File: config.mk
export PLATFORM = ihp-sg13g2
export DESIGN_NAME = onehot_mux
export DESIGN_NICKNAME = d
export VERILOG_FILES = /design/src/rtl/onehot_mux_pkg.sv /design/src/rtl/onehot_check.sv /design/src/rtl/onehot_mux.sv
export SDC_FILE = /design/constraint.sdc
export NUM_CORES = 1
export LEC_CHECK = 0
export BUFFER_PORTS_ARGS = -buffer_cell sg13g2_buf_2
export CORE_ASPECT_RATIO = 0.8
export CORE_MARGIN = 22
export CORE_UTILIZATION = 27
export DETAILED_ROUTE_END_ITERATION = 7
export MAX_ROUTING_LAYER = Metal4
export PLACE_DENSITY = 0.8
export SLEW_MARGIN = 30
export SYNTH_ARGS = -nofsm -noshare
export SYNTH_HDL_FRONTEND = slang
export SYNTH_SLANG_ARGS = --single-unit
File: constraint.sdc
create_clock -name vclk -period 0.8
set_input_delay 0 -clock vclk [all_inputs]
set_output_delay 0 -clock vclk [all_outputs]
set_load 0.05 [all_outputs]
File: src/rtl/onehot_mux_pkg.sv
// ============================================================================
// onehot_mux_pkg : shared system data typedef and select-width limits
// Rev 1.0
// ============================================================================
`default_nettype none

package onehot_mux_pkg;

    typedef logic [31:0] DATA;

    localparam int unsigned DATA_W    = $bits(DATA);
    localparam int unsigned WIDTH_MIN = 1;
    localparam int unsigned WIDTH_MAX = 64;

endpackage : onehot_mux_pkg

`default_nettype wire

File: src/rtl/onehot_check.sv
// ============================================================================
// onehot_check : classifies a select vector as zero, one-hot or multi-hot
// Rev 1.0
// ============================================================================
`default_nettype none

module onehot_check
    import onehot_mux_pkg::*;
#(
    parameter int WIDTH = 4
) (
    input  logic [WIDTH-1:0] vec,
    output logic             zero,
    output logic             one_hot,
    output logic             multi_hot
);

    logic [WIDTH-1:0] low_cleared;

    // Clearing the lowest set bit leaves zero only when at most one bit was set.
    always_comb begin
        low_cleared = vec & (vec - WIDTH'(1));
        zero        = ~|vec;
        one_hot     = ~zero & ~|low_cleared;
        multi_hot   = |low_cleared;
    end

endmodule : onehot_check

`default_nettype wire

File: src/rtl/onehot_mux.sv
// ============================================================================
// onehot_mux : AND-OR one-hot multiplexer with optional sticky select checker
// Optional checker enabled by macro ONEHOT_MUX_CHECK_EN.  Rev 1.0
// ============================================================================
`default_nettype none

module onehot_mux
    import onehot_mux_pkg::*;
#(
    parameter int SIZE  = DATA_W,
    parameter int WIDTH = 4
) (
    input  logic                       clock,
    input  logic                       reset,
    input  logic [WIDTH-1:0][SIZE-1:0] in,
    input  logic [WIDTH-1:0]           select,
    output logic [SIZE-1:0]            out,
    output logic                       any_sel,
    output logic                       sel_err
);

    logic [WIDTH-1:0][SIZE-1:0] terms;

    for (genvar i = 0; i < WIDTH; i++) begin : g_term
        assign terms[i] = in[i] & {SIZE{select[i]}};
    end

    // Flat OR of masked candidates: multi-hot selects merge, nothing has priority.
    always_comb begin
        out = '0;
        for (int i = 0; i < WIDTH; i++) begin
            out = out | terms[i];
        end
    end

    assign any_sel = |select;

`ifdef ONEHOT_MUX_CHECK_EN
    logic sel_zero;
    logic sel_one_hot;
    logic sel_multi_hot;
    logic sel_err_q;
    logic unused_class;

    onehot_check #(
        .WIDTH     (WIDTH)
    ) u_onehot_check (
        .vec       (select),
        .zero      (sel_zero),
        .one_hot   (sel_one_hot),
        .multi_hot (sel_multi_hot)
    );

    assign unused_class = sel_zero ^ sel_one_hot;

    always_ff @(posedge clock) begin
        if (reset) begin
            sel_err_q <= 1'b0;
        end else if (sel_multi_hot) begin
            sel_err_q <= 1'b1;
`ifndef SYNTHESIS
            if (!sel_err_q) begin
                $error("onehot_mux: non-one-hot select 0x%0h", select);
            end
`endif
        end
    end

    assign sel_err = sel_err_q;
`else
    logic unused_clk_rst;

    // Checker compiled out: clock and reset have no loads in this build.
    assign unused_clk_rst = clock ^ reset;
    assign sel_err        = 1'b0;
`endif

endmodule : onehot_mux

`default_nettype wire

### Word level (Yosys, flattened, before mapping)

Index checks and enable logic that the tools add are counted.

* flip-flop bits (word level): 0

* bitwise logic cells: 7
* reductions and logical operators: 1

Operators by type and width (number)
* 32-bit AND: 4
* 32-bit OR: 3
* 4-bit OR reduction: 1

### Longest topological paths before layout

Gate-level depths: netlist (run 1).

* depth in word-level cells: 4
* gate-level depth with buffers: 4
* gate-level depth less buffers: 2

### Worst setup path after synthesis (run 1)

No wires, ideal clock.

* kind: input to output
* from: input select[0]
* to: output out[30]
* data arrival time: 477 ps
* data required time: 800 ps
* path slack: 323 ps
* stages on the path: 4
* buffers on the path: 2
* cell sequence: buf_8 > buf_8 > a22oi_1 > nand2_1

* word-level cells in the longest chain between the ends: 4

RTL lines
* start: declaration: line onehot_mux.sv:16 `input logic [WIDTH-1:0] select,`
* 32-bit AND: line onehot_mux.sv:25 `assign terms[i] = in[i] & {SIZE{select[i]}};`
* 32-bit OR (3 in a row): line onehot_mux.sv:32 `out = out | terms[i];`
* end: declaration: line onehot_mux.sv:17 `output logic [SIZE-1:0] out,`

No other way between the ends.

### Worst setup path after layout (run 1)

* from: input select[2]
* to: output out[18]

* word-level cells in the longest chain between the ends: 3

RTL lines (line)
* 32-bit AND: onehot_mux.sv:25
* 32-bit OR (2 in a row): onehot_mux.sv:32

No other way between the ends.

==> results.txt, run 1 <==
The die covers 0.0133 mm². Sorting the synthesized cells by area gives the leading types as sg13g2_a22oi_1 (51%), sg13g2_buf_8 (22%), sg13g2_nand2_1 (17%). The yosys stat chip area came out at about 0.0014 mm². The routability congestion estimate from global placement came out at between 0.7 and 0.8. Entering global routing, the biggest net connects 9 pins. The cell area after technology mapping is between 0.001 and 0.0015 mm².

Setup repair after global routing left no endpoint under its margin. After detailed routing, the average wire length per cell comes to between 30 and 40 µm. In this run the worst setup path begins at select[2]. The number of buffers added on ports came out at 165. The sequential cell count is 0. The cell row count came out at 16. The remaining global-route overflow came out at 0. The effective utilization at floorplan came out at roughly 29%. STA puts the critical path data required time at ~800 ps. The worst setup path is launched from an input port. The gate count after technology mapping came out at 115.

The worst setup path is captured at a primary output. The slew at the pin closest to its max-slew limit is approximately 160 ps. The leakage power summed over all cells came out at around 150 nW. Summed over all nets, the half-perimeter wirelength after detailed placement is between 7 and 8 mm. The number of cells on the worst hold path is 4.

Summed over all failing endpoints, the final setup total negative slack is 0 ps. Combinational cells account for between 90% and 100% of the total power. The worst slew slack as a fraction of its limit is between 90% and 100%. Sequential cells burn 0% of the power. Together, buffers and inverters on the worst path number 4. The area of the core region is ~0.0048 mm². Traced cell by cell, the critical path runs through buf_2 > buf_4 > buf_1 > a22oi_1 > nand2_1 > buf_2. The final hold violation count is 0.

The area growth from synthesis to layout is 91.7%. The instance area at placement is 0.00263 mm². For this design the ratio of total power to cell area is about 290 mW/mm². The antenna cell count came out at 0.

The sequential cell area fraction in the yosys report is 0%. In this run the vertical extent of the chip is about 110 µm. The design received a total of 0 well taps at floorplan. The final-layout fill cell count is about 320. In this run the worst hold path is classified as input port to primary output. The count of nets left with antenna violations once routing finished came out at 0. The number of setup buffers added after CTS came out at 0.

The final-layout clock buffer total is 0. The detailed-router iteration count before antenna repair came out at 4. The count of endpoints failing setup in the final report is 0. The I/O pin count is 168. The largest power group is combinational cells. The cell area after layout came out at between 0.002 and 0.003 mm².

The final standard cell utilization of the core is a little over half. The flow ran to the end, and the final reports show no timing, DRC or antenna violations. The worst path arrival time came out at 670 ps.

The share of the cycle needed by the critical path after routing came out at a little over four fifths. The number of hold buffers added after CTS came out at 0. Of the total power, the share spent switching nets is roughly three fifths. The number of design-rule violations left by the first detailed-router iteration is 64. The cell-internal power came out at 321 µW. The area of the multi-input gates came out at 943 µm². The family of cells with the greatest summed delay on the critical path is buffers and inverters.

The end point of the critical path is out[18]. Registers take 0 µm². In this run the number of cells on the critical path is 6. The max-capacitance violation count came out at 0. The count of final max-slew check failures is 0. The worst-path cell with the longest stage delay is sg13g2_buf_2. The net switching component of the power came out at around 450 µW. The worst-case IR drop observed on VDD is a little under 5000 µV.

The via count of the first global-routing pass is about 1500. Summed over all sequential cells, the power is 0 µW. The maximum achievable frequency is between 1500 and 2000 MHz. In the routed design, unresolved DRC markers number 0. In the global route stage, overall resource usage came out at between 10% and 20%. The largest stage delay on the critical path is about 150 ps. sg13g2_a22oi_1 takes more of the synthesized area than any other cell. The number of antenna violations at the first check in global routing came out at 0. The aggregate routed wire length came out at 8.56 mm. The first global-routing pass estimated approximately 12 mm of wire. The average cell area after synthesis came out at roughly 12 µm².

The post-cts resize count came out at 0. The worst setup path is of the input port to primary output kind. The count of unique library cells instantiated by Yosys came out at 8. The fraction of post-synthesis cell area in the top cell type by area is between 50% and 60%.

In this run the horizontal extent of the chip is 124 µm. The number of nets in the finished design came out at 419. The Yosys step of the flow raised 0 warnings. In the final layout, the share of cells above drive strength 1 is slightly above 60%. For the combinational group, total power comes out at between 700 and 800 µW.

The net count after synthesis came out at ~250. Counting stages on the worst path, the most repeated cell is sg13g2_buf_2. The number of vias after detailed routing came out at about 1500.

The post-detailed-route via-to-cell ratio is 5.24. The number of max-fanout violations in the final report was 0. The minimum clock period after layout came out at about 670 ps. The maximum fanout along the worst path came out at 8.
==> power by group through the flow <==
stage / registers (mW) / clock network (mW) / logic, mW
after CTS: 0 / 0 / 0.766
after global placement: 0 / 0 / 0.753
after floorplan: 0 / 0 / 0.474
after detailed placement: 0 / 0 / 0.764
after global routing: 0 / 0 / 0.814
==> final cells by class <==
type	count	area share, %
multi-input cells	97	35.9
tie cells	1	0.276
repair buffers	185	63.8
==> cell usage after synthesis, drive strengths merged <==
library cell	instances
nand2	32
or4	1
tielo	1
buf	17
a22oi	64
==> logic make-up after synthesis <==
logic type | Yosys count | synth area share [%]
other | 1 | 0.531
buffers and inverters | 17 | 30.7
and+or+nand+nor | 33 | 18.0
AOI/OAI and AO/OA | 64 | 50.8
==> stage by stage <==
stage               total power, mW  hold slack, ps  worst slack (ps)  std cells
floorplan                     0.474             202               323        115
global placement              0.753             271               147        283
finish                        0.767             274               134        283
global route                  0.814             285              61.4        283
CTS                           0.766             277               138        283
detailed placement            0.764             276               140        283
==> worst min-delay path, cell delays in order <==
cell            delay (ps)
sg13g2_buf_2            50
sg13g2_a22oi_1          50
sg13g2_nand2_1          30
sg13g2_buf_2           140
==> how the worst min path moves through the flow <==
stage / startpoint / endpoint / slack (ps)
finish: in[40] / out[8] / 270
detailed placement: in[38] / out[6] / 280
global route: in[51] / out[19] / 290
CTS: in[38] / out[6] / 280
global placement: in[38] / out[6] / 270
floorplan: in[126] / out[30] / 200
==> placed cells by master, fill, tap and decap left out <==
cell / synthesis / routed
sg13g2_buf_4: 1 / 4
sg13g2_nand2_1: 32 / 32
sg13g2_a22oi_1: 64 / 64
sg13g2_tielo: 1 / 1
sg13g2_or4_1: 1 / 1
sg13g2_buf_2: 0 / 167
sg13g2_buf_1: 1 / 14
==> metal layers <==
| metal | up-vias | global-route usage [%] | wire length [µm] |
|---|---|---|---|
| Metal2 | 674 | 21.4 | 4690 |
| Metal3 | 18 | 12.6 | 3770 |
| Metal4 | 0 | 0 | 96 |
| Metal1 | 792 | - | - |
| Metal5 | - | - | 0 |
Note: power is estimated with default switching activity, not from simulation.
==> run 2, diff against run 1 <==
--- a/config.mk
+++ b/config.mk
@@ -5,13 +5,14 @@
 export SDC_FILE = /design/constraint.sdc
 export NUM_CORES = 1
 export LEC_CHECK = 0
+export ABC_AREA = 1
 export BUFFER_PORTS_ARGS = -buffer_cell sg13g2_buf_2
 export CORE_ASPECT_RATIO = 0.8
 export CORE_MARGIN = 22
-export CORE_UTILIZATION = 27
+export CORE_UTILIZATION = 40
 export DETAILED_ROUTE_END_ITERATION = 7
 export MAX_ROUTING_LAYER = Metal4
-export PLACE_DENSITY = 0.8
+export PLACE_DENSITY = 0.74
 export SLEW_MARGIN = 30
 export SYNTH_ARGS = -nofsm -noshare
 export SYNTH_HDL_FRONTEND = slang
==> results.txt, run 2 <==
The most frequently used cell type in the post-synthesis netlist is sg13g2_nand2_2. The routed length on Metal4 came out at 29 µm (-70%). The count of unique library cells instantiated by Yosys came out at 8 (unchanged). Setup repair after global routing left no endpoint under its margin.

The sequential cell area fraction in the yosys report is 0% (unchanged). The power attributed to combinational cells came out at 1.11 mW (+45%). The post-cts resize count was 0 (unchanged).

The global router's overall resource usage came out at 9.53% (-2.0 points). The final-layout fill cell count came out at 579 (+83%). Leaving out fill and tap cells, the most frequent cell in the layout is sg13g2_nand2_2. The routability congestion estimate from global placement is 0.773 (-2.3%). The height of the chip was 129 µm (+20%).

The relative contribution of sequential cells to total power came out at 0% (unchanged). The gate count after technology mapping came out at 309 (+170%). The total negative setup slack came out at 0 ps (unchanged).

The total power density per cell area is 244 mW/mm² (-16%). The number of buffers added on ports is 165 (unchanged). For hold timing, the worst endpoint is out[9]. The via count of the first global-routing pass is 2156 (+42%). The number of remaining DRC errors came out at 0 (unchanged). The count of synthesis-stage warnings from yosys came out at 0 (unchanged). The cell-internal power came out at 452 µW (+41%). The number of vias after detailed routing came out at 1982 (+34%). The maximum achievable frequency came out at 1550 MHz (+3.5%).

The number of hold buffers added after CTS is 0 (unchanged). The die outline area came out at 0.0193 mm² (+45%). The switching part of the total power is 59.4% (+1.3 points).

The area of the core region was 0.00878 mm² (+83%). The worst setup path is launched from an input port. The net count after synthesis came out at 443 (+78%). The worst vdd rail ir drop is 7070 µV (+47%). The maximum number of pins on one net before global-route repair was 9 (unchanged).

The fraction of post-synthesis cell area in the top cell type by area came to 63.4% (+13 points). The minimum clock period after layout was 644 ps (-22.3 ps). The share of the cycle needed by the critical path after routing is 80.5% (-2.8 points). The reported sequential group power came out at 0 µW. The count of final max-slew check failures is 0 (unchanged).

The critical path in this run is classified as input port to primary output. The aggregate routed wire length came out at 10.3 mm (+21%). The maximum fanout along the worst path is 8 (unchanged). The cell row count came out at 22 (+6). Sorting the synthesized cells by how often they occur yields sg13g2_nand2_2 (209), sg13g2_inv_2 (53), sg13g2_buf_16 (16), sg13g2_nand2_1 (16), sg13g2_inv_1 (11). The leakage power summed over all cells came out at 294 nW (+96%). The min-delay analysis places its worst path in the category input port to primary output. The largest power group is combinational cells.

The number of setup buffers added after CTS is 0 (unchanged). The die width came out at 150 µm (+21%). The register cell area after layout is 0 µm² (unchanged). The detailed-routed wire length on Metal3 came out at 4.73 mm (+26%). The library cell with the largest summed area after synthesis is sg13g2_nand2_2. The number of cells on the worst hold path came out at 6 (+2). The number of antenna violations at the first check in global routing was 0 (unchanged). The worst setup path is captured at a primary output. The post-detailed-route via-to-cell ratio came out at 4.15 (-21%). The startpoint identified for the worst hold timing path is in[73]. The worst slew slack as a fraction of its limit came out at 93.7% (about the same). The first-pass GRT wire length is 14.7 mm (+24%). The remaining antenna violation count came out at 0 (unchanged). The remaining global-route overflow came out at 0 (unchanged). The slew at the pin closest to its max-slew limit is 159 ps (+0.276 ps). The I/O pin count is 168 (unchanged). The placed wire-length estimate is 9.47 mm (+22%). The effective utilization at floorplan is 40.9% (+12 points).

The final-layout clock buffer total came out at 0 (unchanged). The share of power burned in combinational logic is 100.0% (about the same). Relative to the synthesized area, the layout overhead comes to 26.9%. The number of design-rule violations left by the first detailed-router iteration is 57 (-11%). The number of tapcells is 0 (unchanged). The number of nets in the finished design came to 614 (+47%). The sequential cell count came out at 0 (unchanged). The worst hold slack is 319 ps (+44.5 ps). The final hold violation count came out at 0 (unchanged).

The max-capacitance violation count is 0 (unchanged). Yosys attributes the largest share of cell area to sg13g2_nand2_2 (63%), sg13g2_buf_16 (20%), sg13g2_inv_2 (11%). The fraction of layout instances using a drive strength above 1 came out at 91.6% (+31 points). The data required time at the worst endpoint came to 800 ps (about the same). The average cell area after synthesis is 11.6 µm² (-2.4%). The antenna cell count came out at 0 (unchanged). The number of max-fanout violations in the final report is 0 (unchanged). The detailed-route wire length per cell came out at 21.6 µm (-28%).

The net switching component of the power came out at 661 µW (+48%). The run finished with clean final reports. The worst path arrival time came out at 640 ps (-30 ps). The detailed-router iteration count before antenna repair came out at 4 (unchanged).

The library cells used most frequently in the layout, excluding fill and tap cells, are sg13g2_nand2_2 (209), sg13g2_buf_2 (172), sg13g2_inv_2 (53). The Metal2 wire length is 5.57 mm (+19%). The count of endpoints failing setup in the final report is 0 (unchanged). The cell area after technology mapping came to 0.00359 mm² (+160%).
run 2: final cells by class:
| cell class | count | area (µm²) | area share [%] |
|---|---|---|---|
| repair buffers | 186 | 1700 | 37.3 |
| inverters | 64 | 445 | 9.75 |
| tie cells | 1 | 7.26 | 0.159 |
| multi-input cells | 227 | 2410 | 52.8 |
run 2: per-layer routing:
layer / vias up / GRT usage (%) / part of all wire [%]
Metal1: 1182 / - / -
Metal5: - / - / 0
Metal3: 8 / 11.3 / 46
Metal2: 792 / 16.7 / 54
Metal4: 0 / 0 / 0.28
run 2: how the worst max path moves through the flow:
stage | startpoint | endpoint | slack (ps) | cells past startpoint
after CTS | select[1] | out[25] | 140 | 7
after floorplan | select[2] | out[0] | 340 | 6
after detailed placement | select[1] | out[25] | 140 | 7
final | select[1] | out[25] | 160 | 7
after global placement | select[2] | out[20] | 160 | 8
after global routing | select[1] | out[10] | 100 | 7
run 2: logic make-up after synthesis:
group	share of synthesized area, %
buffers and inverters	32.8
and+or+nand+nor	67.0
other	0.202
run 2: power groups by stage:
stage / registers (mW) / logic, mW / clock network, mW
floorplan: 0 / 0.839 / 0
global placement: 0 / 1.10 / 0
detailed placement: 0 / 1.12 / 0
CTS: 0 / 1.12 / 0
global route: 0 / 1.20 / 0
run 2: critical path, stage by stage:
cell	delay, ps
sg13g2_buf_2	130
sg13g2_buf_1	190
sg13g2_nand2_2	80
sg13g2_nand2_2	50
sg13g2_inv_2	30
sg13g2_nand2_2	20
sg13g2_buf_2	140
run 2: stage by stage:
stage | cells | worst slack, ps | util [%] | total power [mW] | area (µm²)
floorplan | 309 | 335 | - | 0.839 | 3590
global placement | 478 | 162 | 51.9 | 1.10 | 4560
detailed placement | 478 | 144 | 51.9 | 1.12 | 4560
CTS | 478 | 143 | 51.9 | 1.12 | 4560
global route | 478 | 97.4 | 51.9 | 1.20 | 4560
finish | 478 | 156 | 51.9 | 1.11 | 4560
